File: config.mk
export PLATFORM = ihp-sg13g2
export DESIGN_NAME = io_master
export DESIGN_NICKNAME = d
export VERILOG_FILES = /design/src/rtl/io_master.sv
export SDC_FILE = /design/constraint.sdc
export NUM_CORES = 1
export LEC_CHECK = 0
export BUFFER_PORTS_ARGS = -buffer_cell sg13g2_buf_2
export CORE_MARGIN = 30
export CORE_UTILIZATION = 49
export CTS_CLUSTER_SIZE = 5
export DETAILED_ROUTE_END_ITERATION = 10
export PLACE_DENSITY = 0.81
export SLEW_MARGIN = 20
export SYNTH_ARGS = -nofsm -noshare
export SYNTH_HDL_FRONTEND = slang
export SYNTH_SLANG_ARGS = --single-unit
File: constraint.sdc
create_clock -name clk -period 2.37 [get_ports clk]
set_clock_uncertainty 0.1 [all_clocks]
set_input_delay 0.474 -clock clk [delete_from_list [all_inputs] [get_ports clk]]
set_output_delay 0.474 -clock clk [all_outputs]
set_load 0.05 [all_outputs]
File: src/rtl/io_master.sv
// ============================================================================
// Module      : io_master
// Description : Four-phase handshake I/O master. Runs one INP (read from the
//               input unit) or OUT (write to the output unit) transaction per
//               accepted start request and pulses done when it ends.
//               Optional macro IO_TIMEOUT_EN adds a per-phase wait timeout
//               that aborts a transaction and sets a sticky timeout_err.
// Revision    : 1.0 - initial release
// ============================================================================
`default_nettype none

module io_master #(
    parameter int DW      = 16,
    parameter int TIMEOUT = 255
) (
    input  logic          clk,
    input  logic          rst,
    input  logic          start_inp,
    input  logic          start_out,
    input  logic [DW-1:0] wr_data,
    output logic [DW-1:0] rd_data,
    output logic          busy,
    output logic          done,
    output logic          timeout_err,
    output logic          inp_req,
    input  logic [DW-1:0] inp_data,
    input  logic          inp_ack,
    output logic          out_req,
    output logic [DW-1:0] out_data,
    input  logic          out_ack
);

    localparam logic [2:0] S_IDLE    = 3'd0;
    localparam logic [2:0] S_INP_REQ = 3'd1;
    localparam logic [2:0] S_INP_REL = 3'd2;
    localparam logic [2:0] S_OUT_REQ = 3'd3;
    localparam logic [2:0] S_OUT_REL = 3'd4;
    localparam logic [2:0] S_DONE    = 3'd5;

    logic [2:0] state;
    logic       wait_expired;

`ifdef IO_TIMEOUT_EN
    // The counter holds the number of cycles already spent in the current
    // wait state, so expiry one short of TIMEOUT gives exactly TIMEOUT cycles.
    localparam logic [7:0] WAIT_LIMIT = 8'(TIMEOUT - 1);

    logic [7:0] wait_cnt;
    logic       wait_leave;

    assign wait_expired = (wait_cnt == WAIT_LIMIT);

    // Decide whether the FSM leaves (or is not in) a wait state this cycle.
    always_comb begin
        wait_leave = 1'b1;
        case (state)
            S_INP_REQ: wait_leave = inp_ack  || wait_expired;
            S_INP_REL: wait_leave = !inp_ack || wait_expired;
            S_OUT_REQ: wait_leave = out_ack  || wait_expired;
            S_OUT_REL: wait_leave = !out_ack || wait_expired;
            default:   wait_leave = 1'b1;
        endcase
    end

    // Wait counter: zero on entry to each REQ/REL state, counts while staying.
    always_ff @(posedge clk or posedge rst) begin
        if (rst) begin
            wait_cnt <= 8'd0;
        end else if (wait_leave) begin
            wait_cnt <= 8'd0;
        end else begin
            wait_cnt <= wait_cnt + 8'd1;
        end
    end
`else
    // No timeout: REQ and REL states wait for the peer indefinitely.
    assign wait_expired = 1'b0;
`endif

    // Transaction FSM with all outputs registered alongside the state.
    always_ff @(posedge clk or posedge rst) begin
        if (rst) begin
            state       <= S_IDLE;
            inp_req     <= 1'b0;
            out_req     <= 1'b0;
            done        <= 1'b0;
            busy        <= 1'b0;
            timeout_err <= 1'b0;
            rd_data     <= '0;
            out_data    <= '0;
        end else begin
            done <= 1'b0;
            case (state)
                S_IDLE: begin
                    // A peer still holding ack from an earlier (possibly
                    // reset-aborted) handshake blocks new starts.
                    if (!inp_ack && !out_ack) begin
                        if (start_inp) begin
                            state       <= S_INP_REQ;
                            inp_req     <= 1'b1;
                            busy        <= 1'b1;
                            timeout_err <= 1'b0;
                        end else if (start_out) begin
                            state       <= S_OUT_REQ;
                            out_req     <= 1'b1;
                            out_data    <= wr_data;
                            busy        <= 1'b1;
                            timeout_err <= 1'b0;
                        end
                    end
                end
                S_INP_REQ: begin
                    if (inp_ack) begin
                        rd_data <= inp_data;
                        inp_req <= 1'b0;
                        state   <= S_INP_REL;
                    end else if (wait_expired) begin
                        inp_req     <= 1'b0;
                        timeout_err <= 1'b1;
                        done        <= 1'b1;
                        state       <= S_DONE;
                    end
                end
                S_INP_REL: begin
                    if (!inp_ack) begin
                        done  <= 1'b1;
                        state <= S_DONE;
                    end else if (wait_expired) begin
                        timeout_err <= 1'b1;
                        done        <= 1'b1;
                        state       <= S_DONE;
                    end
                end
                S_OUT_REQ: begin
                    if (out_ack) begin
                        out_req <= 1'b0;
                        state   <= S_OUT_REL;
                    end else if (wait_expired) begin
                        out_req     <= 1'b0;
                        timeout_err <= 1'b1;
                        done        <= 1'b1;
                        state       <= S_DONE;
                    end
                end
                S_OUT_REL: begin
                    if (!out_ack) begin
                        done  <= 1'b1;
                        state <= S_DONE;
                    end else if (wait_expired) begin
                        timeout_err <= 1'b1;
                        done        <= 1'b1;
                        state       <= S_DONE;
                    end
                end
                S_DONE: begin
                    busy  <= 1'b0;
                    state <= S_IDLE;
                end
                default: begin
                    inp_req <= 1'b0;
                    out_req <= 1'b0;
                    busy    <= 1'b0;
                    state   <= S_IDLE;
                end
            endcase
        end
    end

endmodule

`default_nettype wire
After elaboration in Yosys (flattened, before gate mapping)

Cells that the tools add are included.

Input bits: 38
Output and inout port bits: 37
Logic and storage cells: 66
Bits in registers: 40

Equal/unequal tests: 14
Muxes and demuxes: 25
Bitwise operators: 4
Reductions and logical operators: 15

Operators by type and width:

| kind                                                            | number |
|---|---|
| 3-bit 2-to-1 mux                                                | 7 |
| 2-bit != test, second input constant                            | 8 |
| 3-bit one-hot mux with 5 select lines                           | 1 |
| 1-bit 2-to-1 mux                                                | 13 |
| 4-bit OR reduction                                              | 3 |
| 4-bit AND reduction                                             | 2 |
| 3-bit by 2-bit == test with 1-bit output, second input constant | 2 |
| 3-bit == test, second input constant                            | 2 |
| 1-bit one-hot mux with 3 select lines                           | 2 |
| 3-bit AND reduction                                             | 2 |
| 6-bit AND reduction                                             | 1 |
| 5-bit AND reduction                                             | 1 |
| 1-bit inverter                                                  | 4 |
| 1-bit one-hot mux with 2 select lines                           | 2 |
| 3-bit by 1-bit == test with 1-bit output, second input constant | 1 |
| 3-bit logical NOT                                               | 1 |
| 3-bit != test, second input constant                            | 1 |
| 1-bit logical NOT                                               | 2 |
| 2-bit AND reduction                                             | 1 |
| 2-bit nonzero test                                              | 1 |
| 1-bit logical AND                                               | 1 |

Depth between registers and ports, before layout

Gate-level depths: netlist of the first run.

Word-level depth: 4
Depth in mapped cells: 6
Mapped depth without buffers: 4

Least setup slack after synthesis of the first run

OpenSTA, ideal clock, no wires.

Kind: input port to flip-flop
Start point: input inp_ack
End point: register rd_data[0]
Arrival: 1.064 ns
Path buffers: 1
Library setup time: 0.123 ns
Slack: 1.083 ns
Required time: 2.147 ns
Stages: 4
Cells stage by stage: nand2b_2 -> nor3_2 -> buf_8 -> mux2_1

Longest elaborated chain between the ends: 1

RTL lines:

| item                          | line | text |
|---|---|---|
| start: declaration            | 27   | `input logic inp_ack,` |
| 2-bit AND reduction (no line) | -    |  |
| end signal: assignment        | 114  | `rd_data <= inp_data;` |
| end: declaration              | 21   | `output logic [DW-1:0] rd_data,` |

No other way between the ends.
A chain may end at the register's enable or synchronous reset.

Worst setup path in the final report of the first run

Start point: register state[0]
End point: register out_data[14]

Longest elaborated chain between the ends: 2

RTL lines:

| item                          | line | text |
|---|---|---|
| start: declaration            | 40   | `logic [2:0] state;` |
| start signal: assignment      | 83   | `state <= S_IDLE;` |
| start signal: assignment      | 99   | `state <= S_INP_REQ;` |
| start signal: assignment      | 104  | `state <= S_OUT_REQ;` |
| 3-bit logical NOT             | 93   | `case (state)` |
| 4-bit AND reduction (no line) | -    |  |
| end signal: assignment        | 106  | `out_data <= wr_data;` |
| end: declaration              | 29   | `output logic [DW-1:0] out_data,` |

No other way between the ends.

==> results.py, run 1 <==
metrics = {
    "worst_setup_path": {
        "crit_buf_inv": 2,
        "worst-endpoint-required_ps": 2370,
        "cp_common_cell": "sg13g2_buf_1",
        "critPathTopFamily": "simple AND/OR/NAND/NOR gates",
        "critical_path_arrival_ps": 1360,
        "worst_path_largest_cell_delay_ps": 220,
        "worst_setup_path_end_kind": "flip-flop",
        "classification_of_the_worst_setup_path": "reg2reg",
        "critical_path_peak_fanout": 8,
        "crit_path_top_delay_cell": "sg13g2_buf_1",
        "series_of_cell_instances_along_the_critical_path": "buf_1, nor4_2, nand3_1, buf_1, mux2_1",
        "timing.critical_path.from_type": "flip-flop",
    },
    "sta": {
        "clock.fmax_mhz": 732.4,
        "layout_worst_path_cycle_share_pct": 57.61,
        "setup_failing_eps_final": 0,
        "finalCriticalPeriod_ps": 1365,
        "worstMarginPinSlew_ps": 280.9,
        "drv_fanout": 0,
        "maxSlewHeadroom_pct": 88.80,
        "fin_tns_setup_ps": 0,
        "fin_hold_ws_ps": 196.1,
        "timing_hold_violations_final": 0,
        "setup_repair_after_global_routing_missed_its_margin": "no",
        "drv_slew": 0,
        "worst_slack_ps": 1005,
    },
    "synthesis": {
        "post_synth_inst_count": 125,
        "synth_top_area_share_pct": 62.35,
        "yosys.area.top_type": "sg13g2_dfrbpq_1",
        "synth_area_leaders": "sg13g2_dfrbpq_1 62%, sg13g2_mux2_1 15%, sg13g2_mux2_2 3.9%",
        "mappedNetlistNets": 163,
        "yosysMostFrequentCell": "sg13g2_dfrbpq_1",
        "synth.yosys.warnings": 1,
        "synth_common_cells": "39 x sg13g2_dfrbpq_1, 26 x sg13g2_mux2_1, 8 x sg13g2_nand2_1, 7 x sg13g2_nor2_1, 7 x sg13g2_o21ai_1",
        "synth_ff_type": "sg13g2_dfrbpq_1",
        "synth_area_per_cell_sq_um": 24.52,
        "postSynthRegisterBits": 39,
        "yosysSeqAreaShare_pct": 62.35,
        "syn_area_sq_um": 3065,
        "netlist-cell-type-count": 24,
    },
    "floorplan": {
        "fp.dieH_um": 139.1,
        "floorplan.core_area_sq_um": 5951,
        "die_w_um": 139.1,
        "total_number_of_tap_cells": 0,
        "initial_utilization_pct": 51.49,
        "placement_rows": 20,
        "design.portCount": 75,
        "design.die.area_sq_um": 19340,
    },
    "placed_design": {
        "finalWeightedCongestion": 0.5698,
        "dpl_worst_slack_ps": 777.8,
        "placed_cells": 203,
        "port_buffers": 73,
        "hpwl_mm": 6.155,
        "postPlaceCellArea_sq_um": 3678,
    },
    "global_routing": {
        "number_of_global_route_vias_before_repair": 1319,
        "grt.overflow.total": 0,
        "grt_first_pass_wirelength_mm": 10.41,
        "track_usage_pct": 5.109,
        "grt_max_degree": 9,
        "antenna_found_initial": 0,
    },
    "power_and_ir_drop": {
        "power_switching_w": 0.0009664,
        "powerDensity_nw_per_um2": 732.4,
        "clock_power_share_pct": 9.9,
        "seqPwrFrac_pct": 51.0,
        "combinationalPowerShare_pct": 39.0,
        "internal-power_w": 0.001827,
        "p_leak_nw": 156.4,
        "vdd_drop_max_mv": 3.540,
        "p_sw_share_pct": 34.60,
    },
    "min_path": {
        "worst_min_path_class": "reg2reg",
    },
    "finish": {
        "fillers": 304,
        "area_delta_synth_final_pct": 24.45,
        "fraction_of_final_layout_cells_sized_beyond_drive_strength_1_pct": 42.72,
        "finish.instance_area_sq_um": 3814,
        "num-nets-final": 252,
        "n_antenna_cell": 0,
        "final_cells": 213,
    },
    "outcome": {
        "run_status": "completed",
    },
    "cts": {
        "cts_sinks": 39,
        "number_of_h_tree_levels": 3,
        "cts-buffers-inserted": 9,
        "clock_latency_late_sink_ps": 220,
        "postCtsSetupBuffers": 0,
        "cts_tree": "built",
        "cts_resized": 0,
        "path_clk_slew_ps": 40,
        "root_buffer": "sg13g2_buf_4",
        "clockBufferDepth": 2,
        "postCtsHoldBufs": 0,
    },
    "drt": {
        "routedWlPerCell_um": 34.20,
        "via_count": 1268,
        "detail_route.drc_violations": 0,
        "detail_route.vias_per_cell": 5.953,
        "drtIter0Drc": 78,
        "wl_mm": 7.284,
        "ant_nets": 0,
        "firstDrtPassIters": 4,
    },
    "flow_run": {
        "maxCapViolCount": 0,
    },
}
==> through the flow <==
stage	total power (W)	util, %
floorplan	0.002217	-
global placement	0.002496	61.80
detailed placement	0.002540	61.80
CTS	0.002821	64.09
global route	0.002910	64.09
finish	0.002793	64.09
==> cell type report <==
| cell class | instances | area (sq um) | share of cell area [%] |
|---|---|---|---|
| Multi-Input combinational cell | 75 | 994.3 | 26.07 |
| Clock buffer | 9 | 130.6 | 3.425 |
| Timing Repair Buffer | 85 | 749.3 | 19.65 |
| Inverter | 3 | 16.33 | 0.4282 |
| Sequential cell | 39 | 1911 | 50.10 |
| Tie cell | 1 | 7.258 | 0.1903 |
| Clock inverter | 1 | 5.443 | 0.1427 |
==> registers in the layout (all words and copies together), names as in the netlist <==
name / flops
out_req: 1
out_data: 16
rd_data: 16
done: 1
state: 3
busy: 1
inp_req: 1
==> power by group through the flow <==
stage / combinational (W) / clock (W) / sequential (W)
3_5_place_dp: 0.00110 / 0 / 0.00144
2_1_floorplan: 0.000351 / 0 / 0.00187
5_1_grt: 0.00116 / 0.000305 / 0.00145
6_report: 0.00109 / 0.000277 / 0.00143
3_3_place_gp: 0.00108 / 0 / 0.00142
4_1_cts: 0.00111 / 0.000285 / 0.00143
==> path summary, 6_finish.rpt <==
kind | slack (ps) | depth (start not counted) | endpoint | start
worst min-delay path | 200 | 2 | out_req$_DFFE_PP0P_ | out_req$_DFFE_PP0P_
worst min register to register | 200 | 2 | out_req$_DFFE_PP0P_ | out_req$_DFFE_PP0P_
max in group asynchronous | 1150 | 4 | done$_DFF_PP0_ | rst
worst max register to register | 1000 | 5 | out_data[14]$_DFFE_PP0P_ | state[0]$_DFFE_PP0P_
min in group asynchronous | 490 | 2 | out_data[3]$_DFFE_PP0P_ | rst
worst max-delay path | 1000 | 5 | out_data[14]$_DFFE_PP0P_ | state[0]$_DFFE_PP0P_
==> tightest hold or removal path, stage by stage (launching register included) <==
cell and delay (ps):
sg13g2_dfrbpq_1 180, sg13g2_nand2_1 40, sg13g2_nand2_1 50
==> cells by family (layout without fill, tap and decap cells) <==
kind of cell,Yosys count,in the layout,share of synthesized area [%]
other cells,1,1,0.2368
simple gates,27,27,7.934
buf+inv,10,98,4.973
mux,32,32,19.30
flops,39,39,62.35
xor+xnor,1,1,0.4737
compound gates,15,15,4.734
==> cells in the final DEF (no fill, tap or decap), drive strengths merged <==
cell type	count
nor4	1
a22oi	2
a221oi	1
nand2b	3
nand3	2
xnor2	1
nor2b	2
nor2	7
dfrbpq	39
nand2	8
mux2	32
tielo	1
o21ai	7
inv	4
and2	2
nor3	2
a21oi	5
buf	94
==> routing by layer <==
metal,wire (um),up-vias,GRT usage (%)
Metal3,3063,26,7.468
Metal5,0,-,0
Metal2,4065,595,13.66
Metal1,-,647,-
Metal4,155,0,0
Note: power is estimated with default switching activity, not from simulation.
==> run 2, diff against run 1 <==
--- a/config.mk
+++ b/config.mk
@@ -7,10 +7,10 @@
 export LEC_CHECK = 0
 export BUFFER_PORTS_ARGS = -buffer_cell sg13g2_buf_2
 export CORE_MARGIN = 30
-export CORE_UTILIZATION = 49
+export CORE_UTILIZATION = 44
 export CTS_CLUSTER_SIZE = 5
 export DETAILED_ROUTE_END_ITERATION = 10
-export PLACE_DENSITY = 0.81
+export PLACE_DENSITY = 0.77
 export SLEW_MARGIN = 20
 export SYNTH_ARGS = -nofsm -noshare
 export SYNTH_HDL_FRONTEND = slang
==> constraint.sdc (replaced) <==
create_clock -name clk -period 1.1 [get_ports clk]
set_clock_uncertainty 0.1 [all_clocks]
set_input_delay 0.22 -clock clk [delete_from_list [all_inputs] [get_ports clk]]
set_output_delay 0.22 -clock clk [all_outputs]
set_load 0.05 [all_outputs]
==> results.py, run 2 (synthesized netlist as in run 1, its figures left out) <==
metrics = {
    "outcome": {
        "run_status": "completed",
    },
    "sta": {
        "worstMarginPinSlew_ps": 206.6,
        "drv_fanout": 0,
        "worst_slack_ps": 65.25,
        "fin_tns_setup_ps": 0,
        "finalCriticalPeriod_ps": 1035,
        "setup_failing_eps_final": 0,
        "maxSlewHeadroom_pct": 91.76,
        "layout_worst_path_cycle_share_pct": 94.07,
        "timing_hold_violations_final": 0,
        "fin_hold_ws_ps": 83.21,
        "drv_slew": 0,
        "setup_repair_after_global_routing_missed_its_margin": "no",
        "clock.fmax_mhz": 966.4,
    },
    "worst_setup_path": {
        "crit_buf_inv": 2,
        "critical_path_peak_fanout": 7,
        "critical_path_arrival_ps": 1040,
        "critPathTopFamily": "simple AND/OR/NAND/NOR gates",
        "capture_instance_of_the_worst_register_to_register_path": "rd_data[14]$_DFFE_PP0P_",
        "classification_of_the_worst_setup_path": "reg2reg",
        "crit_path_top_delay_cell": "sg13g2_dfrbpq_2",
        "timing.critical_path.from_type": "flip-flop",
        "rr_worst_depth": 5,
        "series_of_cell_instances_along_the_critical_path": "nand2b_2, nor3_2, buf_2, buf_8, mux2_1",
        "ff2ff_setup_slack_ps": 70,
        "worst-endpoint-required_ps": 1110,
        "regToRegStartpoint": "state[1]$_DFFE_PP0P_",
        "worst_setup_path_end_kind": "flip-flop",
        "worst_path_largest_cell_delay_ps": 210,
    },
    "global_routing": {
        "grt.overflow.total": 0,
        "antenna_found_initial": 0,
        "number_of_global_route_vias_before_repair": 1377,
        "grt_max_degree": 9,
        "grt_first_pass_wirelength_mm": 9.705,
        "track_usage_pct": 4.594,
    },
    "finish": {
        "num-nets-final": 264,
        "fraction_of_final_layout_cells_sized_beyond_drive_strength_1_pct": 43.72,
        "final_cells": 231,
        "fillers": 368,
        "n_antenna_cell": 0,
        "layout_commonest_cell": "sg13g2_buf_2",
        "multi_input_comb_area_sq_um": 997.9,
        "mostFrequentLayoutCells": "75 x sg13g2_buf_2, 37 x sg13g2_dfrbpq_1, 26 x sg13g2_mux2_1, 24 x sg13g2_buf_1, 10 x sg13g2_buf_4",
        "sequential_cell_area_sq_um": 1914,
        "top_regs": "out_data: 16 flops, rd_data: 16 flops, state: 3 flops",
        "area_delta_synth_final_pct": 30.96,
    },
    "min_path": {
        "worst_hold_path.num_cells": 2,
        "whs_endpoint": "out_data[3]$_DFFE_PP0P_",
        "worst_min_path_class": "in2reg",
        "min_from": "wr_data[3]",
    },
    "floorplan": {
        "design.die.area_sq_um": 20580,
        "initial_utilization_pct": 44.38,
        "design.portCount": 75,
        "placement_rows": 22,
        "floorplan.core_area_sq_um": 6906,
        "total_number_of_tap_cells": 0,
        "fp.dieH_um": 143.5,
        "die_w_um": 143.5,
    },
    "drt": {
        "firstDrtPassIters": 3,
        "via_count": 1190,
        "wl_mm": 6.754,
        "detail_route.drc_violations": 0,
        "ant_nets": 0,
        "routedWlPerCell_um": 29.24,
        "detail_route.vias_per_cell": 5.152,
        "drtIter0Drc": 41,
    },
    "placed_design": {
        "hpwl_mm": 5.645,
        "dpl_worst_slack_ps": -3.825,
        "placed_cells": 213,
        "finalWeightedCongestion": 0.5701,
        "port_buffers": 73,
    },
    "power_and_ir_drop": {
        "vdd_drop_max_mv": 13.03,
        "p_leak_nw": 207.8,
        "powerDensity_nw_per_um2": 1523,
        "total_power_w": 0.006114,
    },
    "flow_run": {
        "maxCapViolCount": 0,
    },
    "cts": {
        "cts-buffers-inserted": 9,
        "clockBufferDepth": 2,
        "path_clk_slew_ps": 40,
        "clock_latency_late_sink_ps": 220,
        "number_of_h_tree_levels": 3,
        "postCtsHoldBufs": 0,
        "cts_sinks": 39,
        "cts_tree": "built",
        "root_buffer": "sg13g2_buf_4",
    },
}
==> run 2: cell count changes in the layout (fill, tap and decap cells not counted), moves of 2 or more <==
cell             change
sg13g2_dfrbpq_1      -2
sg13g2_buf_2         +2
sg13g2_buf_1        +12
sg13g2_dfrbpq_2      +2
sg13g2_buf_8         +3
==> run 2: through the flow <==
stage	cell area, sq um	utilization (%)
floorplan	3068	-
global placement	3814	55.23
detailed placement	3814	55.23
CTS	3993	57.83
global route	4013	58.12
finish	4013	58.12
==> run 2: worst max-delay path by stage <==
stage                              start                      end  depth (start not counted)
floorplan           state[1]$_DFFE_PP0P_   rd_data[0]$_DFFE_PP0P_                          5
CTS                 state[2]$_DFFE_PP0P_  out_data[2]$_DFFE_PP0P_                          5
detailed placement             start_inp  out_data[2]$_DFFE_PP0P_                          6
finish              state[1]$_DFFE_PP0P_  rd_data[14]$_DFFE_PP0P_                          5
global route        state[1]$_DFFE_PP0P_   rd_data[8]$_DFFE_PP0P_                          5
global placement               start_inp  out_data[8]$_DFFE_PP0P_                          6
==> run 2: power breakdown <==
part	internal, W	switching (W)	total, W
Sequential	0.00282	0.000229	0.00305
Combinational	0.000860	0.00152	0.00238
Clock	0.000363	0.000319	0.000682
==> run 2: worst reg2reg max path: stages, from the launching register on <==
cell	delay (ps)
sg13g2_dfrbpq_2	210
sg13g2_nand2b_2	140
sg13g2_nor3_2	110
sg13g2_buf_2	110
sg13g2_buf_8	90
sg13g2_mux2_1	160
==> run 2: metal layers <==
metal | wire length (um) | vias to the layer above | GRT usage (%)
Metal5 | 0 | - | 0
Metal3 | 3246 | 4 | 7.725
Metal1 | - | 671 | -
Metal4 | 12 | 0 | 0
Metal2 | 3495 | 515 | 11.02
==> run 2: cell type report <==
class / count / share of cell area (%)
Multi-Input combinational cell: 75 / 24.86
Tie cell: 1 / 0.1808
Sequential cell: 39 / 47.69
Inverter: 3 / 0.4521
Clock inverter: 1 / 0.1356
Clock buffer: 15 / 4.340
Timing Repair Buffer: 97 / 22.33
==> run 2: what timing repair did <==
action                     4_1_cts  5_1_grt
gates resized for setup          0        2
setup endpoints to repair        0       23
setup buffers                    0        2
